**src/rtl/reg_bank_arbiter.sv**
```systemverilog
// Round-robin arbiter granting one of NREQ requesters ownership of a shared DW-bit register.
// An ownership ends on request drop or after MAX_HOLD cycles, followed by one release cycle.
module reg_bank_arbiter #(
    parameter int NREQ     = 4,
    parameter int DW       = 8,
    parameter int MAX_HOLD = 8,
    localparam int IW      = (NREQ > 1) ? $clog2(NREQ) : 1,
    localparam int HW      = (MAX_HOLD > 0) ? $clog2(MAX_HOLD + 1) : 1
) (
    input  logic               clk,
    input  logic               rst_n,
    input  logic [NREQ-1:0]    req,
    input  logic [NREQ-1:0]    we,
    input  logic [NREQ*DW-1:0] wdata,
    output logic [NREQ-1:0]    gnt,
    output logic [IW-1:0]      owner_id,
    output logic               busy,
    output logic [DW-1:0]      q,
    output logic [DW-1:0]      q_bar
);

    localparam logic [1:0] IDLE    = 2'd0;
    localparam logic [1:0] GRANT   = 2'd1;
    localparam logic [1:0] RELEASE = 2'd2;

    logic [1:0]    state;
    logic [IW-1:0] ptr;
    logic [HW-1:0] hold_cnt;
    logic [IW-1:0] pick;
    logic          found;
    logic          grant_done;
    logic [IW-1:0] next_ptr;
    int            j;

    // Search starts at ptr and wraps explicitly, so NREQ need not be a power of two.
    always_comb begin
        found = 1'b0;
        pick  = '0;
        j     = 0;
        for (int k = 0; k < NREQ; k++) begin
            j = int'(ptr) + k;
            if (j >= NREQ) j = j - NREQ;
            if (!found && req[IW'(j)]) begin
                found = 1'b1;
                pick  = IW'(j);
            end
        end
    end

    assign grant_done = !req[owner_id] || (hold_cnt == HW'(MAX_HOLD - 1));
    assign next_ptr   = (owner_id == IW'(NREQ - 1)) ? '0 : owner_id + IW'(1);
    assign q_bar      = ~q;

    always_ff @(posedge clk or negedge rst_n) begin
        if (!rst_n) begin
            state    <= IDLE;
            gnt      <= '0;
            owner_id <= '0;
            busy     <= 1'b0;
            q        <= '0;
            ptr      <= '0;
            hold_cnt <= '0;
        end else begin
            case (state)
                IDLE: begin
                    if (found) begin
                        state    <= GRANT;
                        gnt      <= NREQ'(1) << pick;
                        owner_id <= pick;
                        hold_cnt <= '0;
                        busy     <= 1'b1;
                    end
                end
                GRANT: begin
                    // The write in the exit cycle still lands.
                    if (we[owner_id]) q <= wdata[owner_id*DW +: DW];
                    hold_cnt <= hold_cnt + HW'(1);
                    if (grant_done) begin
                        state <= RELEASE;
                        gnt   <= '0;
                        ptr   <= next_ptr;
                    end
                end
                RELEASE: begin
                    state <= IDLE;
                    busy  <= 1'b0;
                end
                default: begin
                    state <= IDLE;
                    gnt   <= '0;
                    busy  <= 1'b0;
                end
            endcase
        end
    end

endmodule

```
**config.mk**
```make
export PLATFORM = asap7
export DESIGN_NAME = reg_bank_arbiter
export DESIGN_NICKNAME = d
export VERILOG_FILES = /design/src/rtl/reg_bank_arbiter.sv
export SDC_FILE = /design/constraint.sdc
export NUM_CORES = 1
export LEC_CHECK = 0
export ABC_AREA = 1
export BUFFER_PORTS_ARGS = -buffer_cell BUFx2_ASAP7_75t_R
export CORE_MARGIN = 0.5
export CORE_UTILIZATION = 30
export CORNER = BC
export CTS_CLUSTER_DIAMETER = 8
export CTS_CLUSTER_SIZE = 40
export DETAILED_ROUTE_END_ITERATION = 10
export HOLD_SLACK_MARGIN = 15.0
export PLACE_DENSITY_LB_ADDON = 0.12
export SYNTH_ARGS = -nofsm -noshare
export SYNTH_HDL_FRONTEND = slang
export SYNTH_SLANG_ARGS = --single-unit
```
**constraint.sdc**
```tcl
# times in ps, capacitances in fF
create_clock -name clk -period 260 [get_ports clk]
set_input_delay 26 -clock clk [delete_from_list [all_inputs] [get_ports clk]]
set_output_delay 26 -clock clk [all_outputs]
set_load 5 [all_outputs]
```
* Yosys cells after proc, flatten, opt, wreduce, memory -nomap -nowiden
Index checks and enable logic that the tools add are counted.
Storage, ports and cells: register bits 23, bits of input ports 42, output and inout port bits 23, word-level logic and storage cells 92
Cells by class: $add $sub $neg 9, order comparisons 9, equality and inequality tests 6, shift operators 2, mux-type cells 39, bitwise logic cells 3, reductions and logical operators 17
Operators by type and width (count):
- variable part select 32 x 6 -> 8 bit | 1
- two-way mux 2 bit | 11
- less-than comparator 2 x 4 -> 1 bit, second input constant | 4
- two-way mux 1 bit | 15
- binary-select mux 1 bit (select 2 bit) | 6
- two-way mux 4 bit | 3
- one-hot mux 4 bit (3 select lines) | 1
- AND reduction 2 bit | 6
- >= comparator 3 bit, second input constant | 3
- NOT 8 bit | 1
- one-hot mux 4 bit (2 select lines) | 1
- subtractor 2 x 1 -> 2 bit, second input constant | 4
- adder 2 x 2 -> 3 bit, second input constant | 2
- adder 4 x 1 -> 4 bit, second input constant | 1
- equality test 2 bit, second input constant | 2
- equality test 4 x 3 -> 1 bit, second input constant | 1
- logical NOT 1 bit | 4
- inequality test 2 bit, second input constant | 2
- one-hot mux 2 bit (2 select lines) | 1
- << shifter 1 x 2 -> 4 bit, first input constant | 1
- adder 2 x 1 -> 3 bit, second input constant | 1
- >= comparator 2 x 3 -> 1 bit, second input constant | 1
- logical AND 1 bit | 3
- less-than comparator 2 x 3 -> 1 bit, second input constant | 1
- other kinds (8) | 9

* Longest topological paths before layout
Gate-level depths: netlist of run 1.
depth after elaboration 18, mapped depth 11, depth with buffers taken out 10

* Worst setup path after synthesis of run 1
No wires, ideal clock.
path type register to register, start reg ptr[0], end reg gnt[0], setup time 15.2 ps, arrival 178.1 ps, required time 244.8 ps, path slack 66.7 ps, cell stages (with the launch flop) 10, buffers on the path 2, clock period less this slack 193.3 ps, cells stage by stage DFFASRHQNx1 > BUFx6f > BUFx12f > XOR2x1 > OAI21x1 > NAND2x2 > NOR2x2 > NAND2x2 > OAI21x1 > OAI21x1
On the way: word-level cells in the longest chain between the ends 18, elaborated cells between the ends (all ways) 46, those cells by class 7 x add/sub; 4 x order compare; 1 x eq/ne; 1 x shift; 26 x mux; 7 x reduce/logical
Ends and longest elaborated chain:
- start, declared | line 27 | logic [IW-1:0] ptr;
- start signal, assigned | line 81 | ptr <= next_ptr;
- branches (longest 18 deep; another with adder 2 x 1 -> 3 bit)
- end signal, assigned | line 68 | gnt <= NREQ'(1) << pick;
- end, declared | line 15 | output logic [NREQ-1:0] gnt,
Parallel ways; which one is timed is not known. The select of a mux whose other input is x is not followed. A chain may end at the register's enable or synchronous reset.

* Final worst setup path of run 1
start reg ptr[0], end reg gnt[3]
The elaborated chain is that of the path after synthesis.

==> flow_summary.ini, run 1 <==
[run_status]
outcome = finished, final reports clean

[layout]
instances_no_fill = 378
nets = 351
syn2layout_area_growth_pct = 27.1
drive_gt1_share_pct = 37.0
diodes = 0

[synth]
synth_seq_cells = 23
synth_area_um2 = 27.7
seq_area_frac_synth_pct = 31.5
ys_warn_count = 1
synth.avg_cell_area_um2 = 0.124
synth_cell_types = 28
syn_inst = 223

[drt]
first_pass_iters = 2
dr.first_iter.drc_count = 55
drc = 0
vias = 2109
wl_m4_um = 37
avgViaCountPerCell = 5.58
m3_length_um = 254
wl_m2_um = 229
drt_wl_total_um = 571
wire_per_inst_um = 1.51
final_antenna_net_count = 0

[die]
dieArea_um2 = 112
ioPinCount = 65
start_util_pct = 30.7
rows = 35
die_h_um = 10.6
core_um2 = 90.3
die_w_um = 10.6

[sta]
hold_slack_ps = 19.7
worst_pin_slew_ps = 78.0
rsz0062_at_grt = no
finalSetupViolCount = 0
min_period_ps = 220
final.period_utilization_pct = 84.5
fin_tns_setup_ps = 0
slew_viol_final = 0
timing.final.hold_violations = 0
clock.fmax_ghz = 4.55
skew_ps = 3.07
slew_headroom_pct = 75.6

[clock_tree]
root_buffer = BUFx2
cts_buffers = 3
cts_tree = done
clk_pin_slew_ps = 31
clk_path_buf_depth = 2
cts_max_level = 1
cts_setup_buffers = 0
clock_latency_ps = 36
cts_num_sinks = 23
ctsResizeCount = 0

[power]
ir_drop_mv = 7.24
total_leakage_power_uw = 0.0174
pwr_density_cell_mw_per_mm2 = 36800

[placement]
place_congestion = 0.519
hpwl_um = 466
dp_cells = 372
portBuffers = 64

[worst_setup_path]
startpoint = ptr[0]$_DFFE_PN0P_
cp-end-kind = flip-flop
startpoint_type = flip-flop
cp.arrival_ps = 246
critPathMaxFanout = 14
r2r-start = ptr[0]$_DFFE_PN0P_
rr_worst_depth = 9
cp.required_ps = 286
crit_type = flip-flop to flip-flop

[min_path]
hp-class = primary input to async pin

[global_routing]
grt_pass1_wl_um = 921
track_usage_pct = 6.49
grt_pass1_vias = 2051
grt_max_degree = 24
overflow = 0

[job]
cap_viol_max_count = 0
## cell usage in the layout (no fill, tap or decap), types with 3 or more instances in the layout
| master | n |
|---|---|
| OAI21x1 | 23 |
| AO32x1 | 4 |
| BUFx3 | 4 |
| AO22x1 | 4 |
| NAND2x1 | 27 |
| DFFASRHQNx1 | 23 |
| NOR2x2 | 4 |
| AND3x1 | 3 |
| OR2x2 | 5 |
| AOI21x1 | 14 |
| AND2x2 | 11 |
| INVx1 | 27 |
| BUFx2 | 69 |
| OA21x2 | 10 |
| TIEHIx1 | 23 |
| NAND2x2 | 5 |
| AO21x1 | 18 |
| NOR2x1 | 22 |
## state kept, by name (all words and copies together) (netlist names)
signal,flops
ptr,2
hold_cnt,4
owner_id,2
q,8
busy,1
gnt,4
state,2
## power by group
group	switching, µW	internal [µW]	total, µW
clock network	43.7	42.0	85.6
logic	604	366	969
registers	40.2	199	239
## final cells by class
class / instances / area (µm²)
Fill cell: 515 / 55.1
Multi-Input combinational cell: 158 / 16.4
Sequential cell: 23 / 8.72
Timing Repair Buffer: 70 / 5.16
Tap cell: 70 / 2.04
Inverter: 30 / 1.39
Tie cell: 23 / 1.01
Clock buffer: 4 / 0.452
## worst max-delay path: stages (launching register included)
cell and delay, ps:
DFFASRHQNx1 43, BUFx3 30, INVx4 15, NOR2x1 13
NOR2x1 18, NOR2x1 15, AO21x2 26, NOR2x2 18
NAND3x1 17, OAI21x1 11
## timing repair
action                                 CTS  global route
hold buffers                             2             0
setup endpoints to repair                0             0
endpoints found under the hold margin   23             0
## cell families after synthesis
family	Yosys count	share of synthesized area (%)
AOI/OAI and AO/OA	74	28.9
xor gates and xnor gates	3	1.84
buffers and inverters	41	9.06
DFF	23	31.5
other	1	0.158
and+or+nand+nor	81	28.5
## worst paths after layout
path	endpoint	slack (ps)
min	gnt[0]$_DFFE_PN0P_	20
max	gnt[3]$_DFFE_PN0P_	40
min in group clk	state[0]$_DFFE_PN0P_	23
min reg2reg	hold_cnt[3]$_DFFE_PN0P_	38
max in group asynchronous	q[0]$_DFFE_PN0P_	223
max reg2reg	gnt[3]$_DFFE_PN0P_	40
## cell usage after synthesis
cell type    number  area [µm²]
NOR3x1            2       0.321
BUFx2             5       0.365
AOI21x1          14        1.63
AND3x1            3       0.262
NOR2x1           22        1.92
OA21x2           10        1.02
INVx2             2       0.117
NAND3x1           2       0.321
INVx1            27        1.18
DFFASRHQNx1      23        8.72
OR2x2             5       0.437
TIEHIx1           1      0.0437
NAND2x2           5       0.729
INVx4             1      0.0875
XOR2x1            1       0.175
XOR2x2            1       0.160
AO32x1            4       0.467
BUFx6f            1       0.146
AO21x2            1       0.102
NOR2x2            4       0.583
BUFx3             4       0.350
OAI21x1          23        2.68
AO22x1            4       0.525
AND2x2           11       0.962
NAND2x1          27        2.36
XNOR2x1           1       0.175
BUFx12f           1       0.262
AO21x1           18        1.57
## per-layer routing
| metal | vias up | part of all wire [%] | track usage, % |
|---|---|---|---|
| M1 | 864 | - | - |
| M2 | 1094 | 40 | 15.3 |
| M3 | 102 | 44 | 11.5 |
| M4 | 49 | 6.5 | 1.89 |
| M5 | 0 | 8.9 | 3.43 |
| M6 | 0 | 0 | 0 |
| M7 | - | 0 | 0 |
## per-stage QoR
step	area [µm²]	util, %	setup slack (ps)	power [µW]
finish	35.2	39.0	40.2	1290
global route	35.2	39.0	32.0	1350
CTS	35.2	39.0	41.4	1310
detailed placement	34.6	38.3	44.5	1220
global placement	34.6	38.3	46.2	1220
floorplan	28.6	-	66.7	1110
Power figures use the tool's default switching activity.
==> run 2: changes to the inputs <==
Clock period 260 ps to 210 ps, I/O delays scaled along.
==> flow_summary.ini, run 2 (same netlist as run 1, synthesis figures left out) <==
[layout]
instances_no_fill = 390
final_common_cell = BUFx2
syn2layout_area_growth_pct = 32.1
top_regs = q: 8 flops, gnt: 4 flops, hold_cnt: 4 flops
diodes = 0
largest_reg_flops = 8
largest_register = q
drive_gt1_share_pct = 40.3
final_cell_mix = BUFx2, INVx1, NAND2x1
nets = 363

[power]
ir_drop_mv = 7.60
total_leakage_power_uw = 0.0186
pwr_density_cell_mw_per_mm2 = 46400
power_uw = 1700

[sta]
clock.fmax_ghz = 4.94
hold_slack_ps = 16.6
final.period_utilization_pct = 96.3
min_period_ps = 202
skew_ps = 3.33
slew_headroom_pct = 75.0
finalSetupViolCount = 0
timing.final.hold_violations = 0
slew_viol_final = 0
worst_pin_slew_ps = 80.1

[die]
ioPinCount = 65
start_util_pct = 30.7
dieArea_um2 = 112
rows = 35
die_h_um = 10.6
core_um2 = 90.3
die_w_um = 10.6

[worst_setup_path]
regToRegEndpoint = hold_cnt[2]$_DFFE_PN0P_
r2r_setup_slack_ps = 8
crit_type = flip-flop to flip-flop
r2r-start = ptr[0]$_DFFE_PN0P_
cp.required_ps = 234
startpoint_type = flip-flop
cp.arrival_ps = 227
critPathMaxFanout = 10
rr_worst_depth = 9
cp-end-kind = flip-flop

[clock_tree]
cts_buffers = 3
cts_tree = done
clk_path_buf_depth = 2
root_buffer = BUFx2
clock_latency_ps = 37
cts_max_level = 1
cts_num_sinks = 23
clk_pin_slew_ps = 32

[global_routing]
track_usage_pct = 6.76
grt_pass1_vias = 2156
grt_pass1_wl_um = 970
overflow = 0
grt_max_degree = 24

[min_path]
min_from = req[0]
hp-class = primary input to flip-flop
hold_end = state[0]$_DFFE_PN0P_
hold_depth = 4

[drt]
vias = 2171
wire_per_inst_um = 1.50
final_antenna_net_count = 0
dr.first_iter.drc_count = 45
first_pass_iters = 3
avgViaCountPerCell = 5.57
drt_wl_total_um = 584
drc = 0

[placement]
hpwl_um = 479
dp_cells = 379
portBuffers = 64
place_congestion = 0.517

[job]
cap_viol_max_count = 0

[run_status]
outcome = finished, final reports clean
[run 2: worst max-delay path by stage]
stage                                  start                 endpoint
after floorplan           ptr[0]$_DFFE_PN0P_       gnt[0]$_DFFE_PN0P_
after global placement    ptr[0]$_DFFE_PN0P_       gnt[3]$_DFFE_PN0P_
after detailed placement  ptr[0]$_DFFE_PN0P_       gnt[3]$_DFFE_PN0P_
after CTS                 ptr[0]$_DFFE_PN0P_       gnt[3]$_DFFE_PN0P_
after global routing      ptr[0]$_DFFE_PN0P_  owner_id[1]$_DFFE_PN0P_
final                     ptr[0]$_DFFE_PN0P_  hold_cnt[2]$_DFFE_PN0P_
[run 2: metal layers]
metal	vias to the layer above	global-route usage [%]	wire length, µm
M7	-	0	0
M6	0	0	0
M5	0	2.79	46
M4	49	1.85	36
M3	111	12.3	261
M2	1124	16.3	240
M1	887	-	-
[run 2: final cells by class]
cell class	instances	area [µm²]
timing repair buffer	82	6.31
tie	23	1.01
sequential	23	8.72
clock buffer	4	0.452
multi-input combinational	158	16.7
tap	70	2.04
fill	502	53.7
inverter	30	1.39
[run 2: stage by stage]
stage | util, % | worst slack, ps | instance area (µm²) | setup TNS (ps)
2_1_floorplan | - | 16.7 | 28.6 | 0
3_3_place_gp | 39.1 | 6.31 | 35.3 | 0
3_5_place_dp | 39.1 | 4.01 | 35.3 | 0
4_1_cts | 39.8 | 1.27 | 36.0 | 0
5_1_grt | 40.5 | -0.336 | 36.6 | -0.336
6_report | 40.5 | 7.70 | 36.6 | 0
[run 2: worst max-delay path, stage by stage, from the launching register on]
cell         delay [ps]
DFFASRHQNx1          47
BUFx6f               20
BUFx3                20
NAND2x2              12
NAND2x1              11
NOR2x2               12
AO21x2               23
INVx1                11
OA21x2               21
AOI21x1               9
[run 2: timing repair]
item	CTS	global route
setup buffers	0	4
hold endpoints to repair	23	0
endpoints found under the setup margin	0	7
hold buffers	3	0
resized for setup	0	3
[run 2: report_power, final]
group,internal [µW],switching (µW),total [µW]
sequential,247,49.4,296
clock,52.0,55.0,107
combinational,512,782,1290
total,811,887,1700
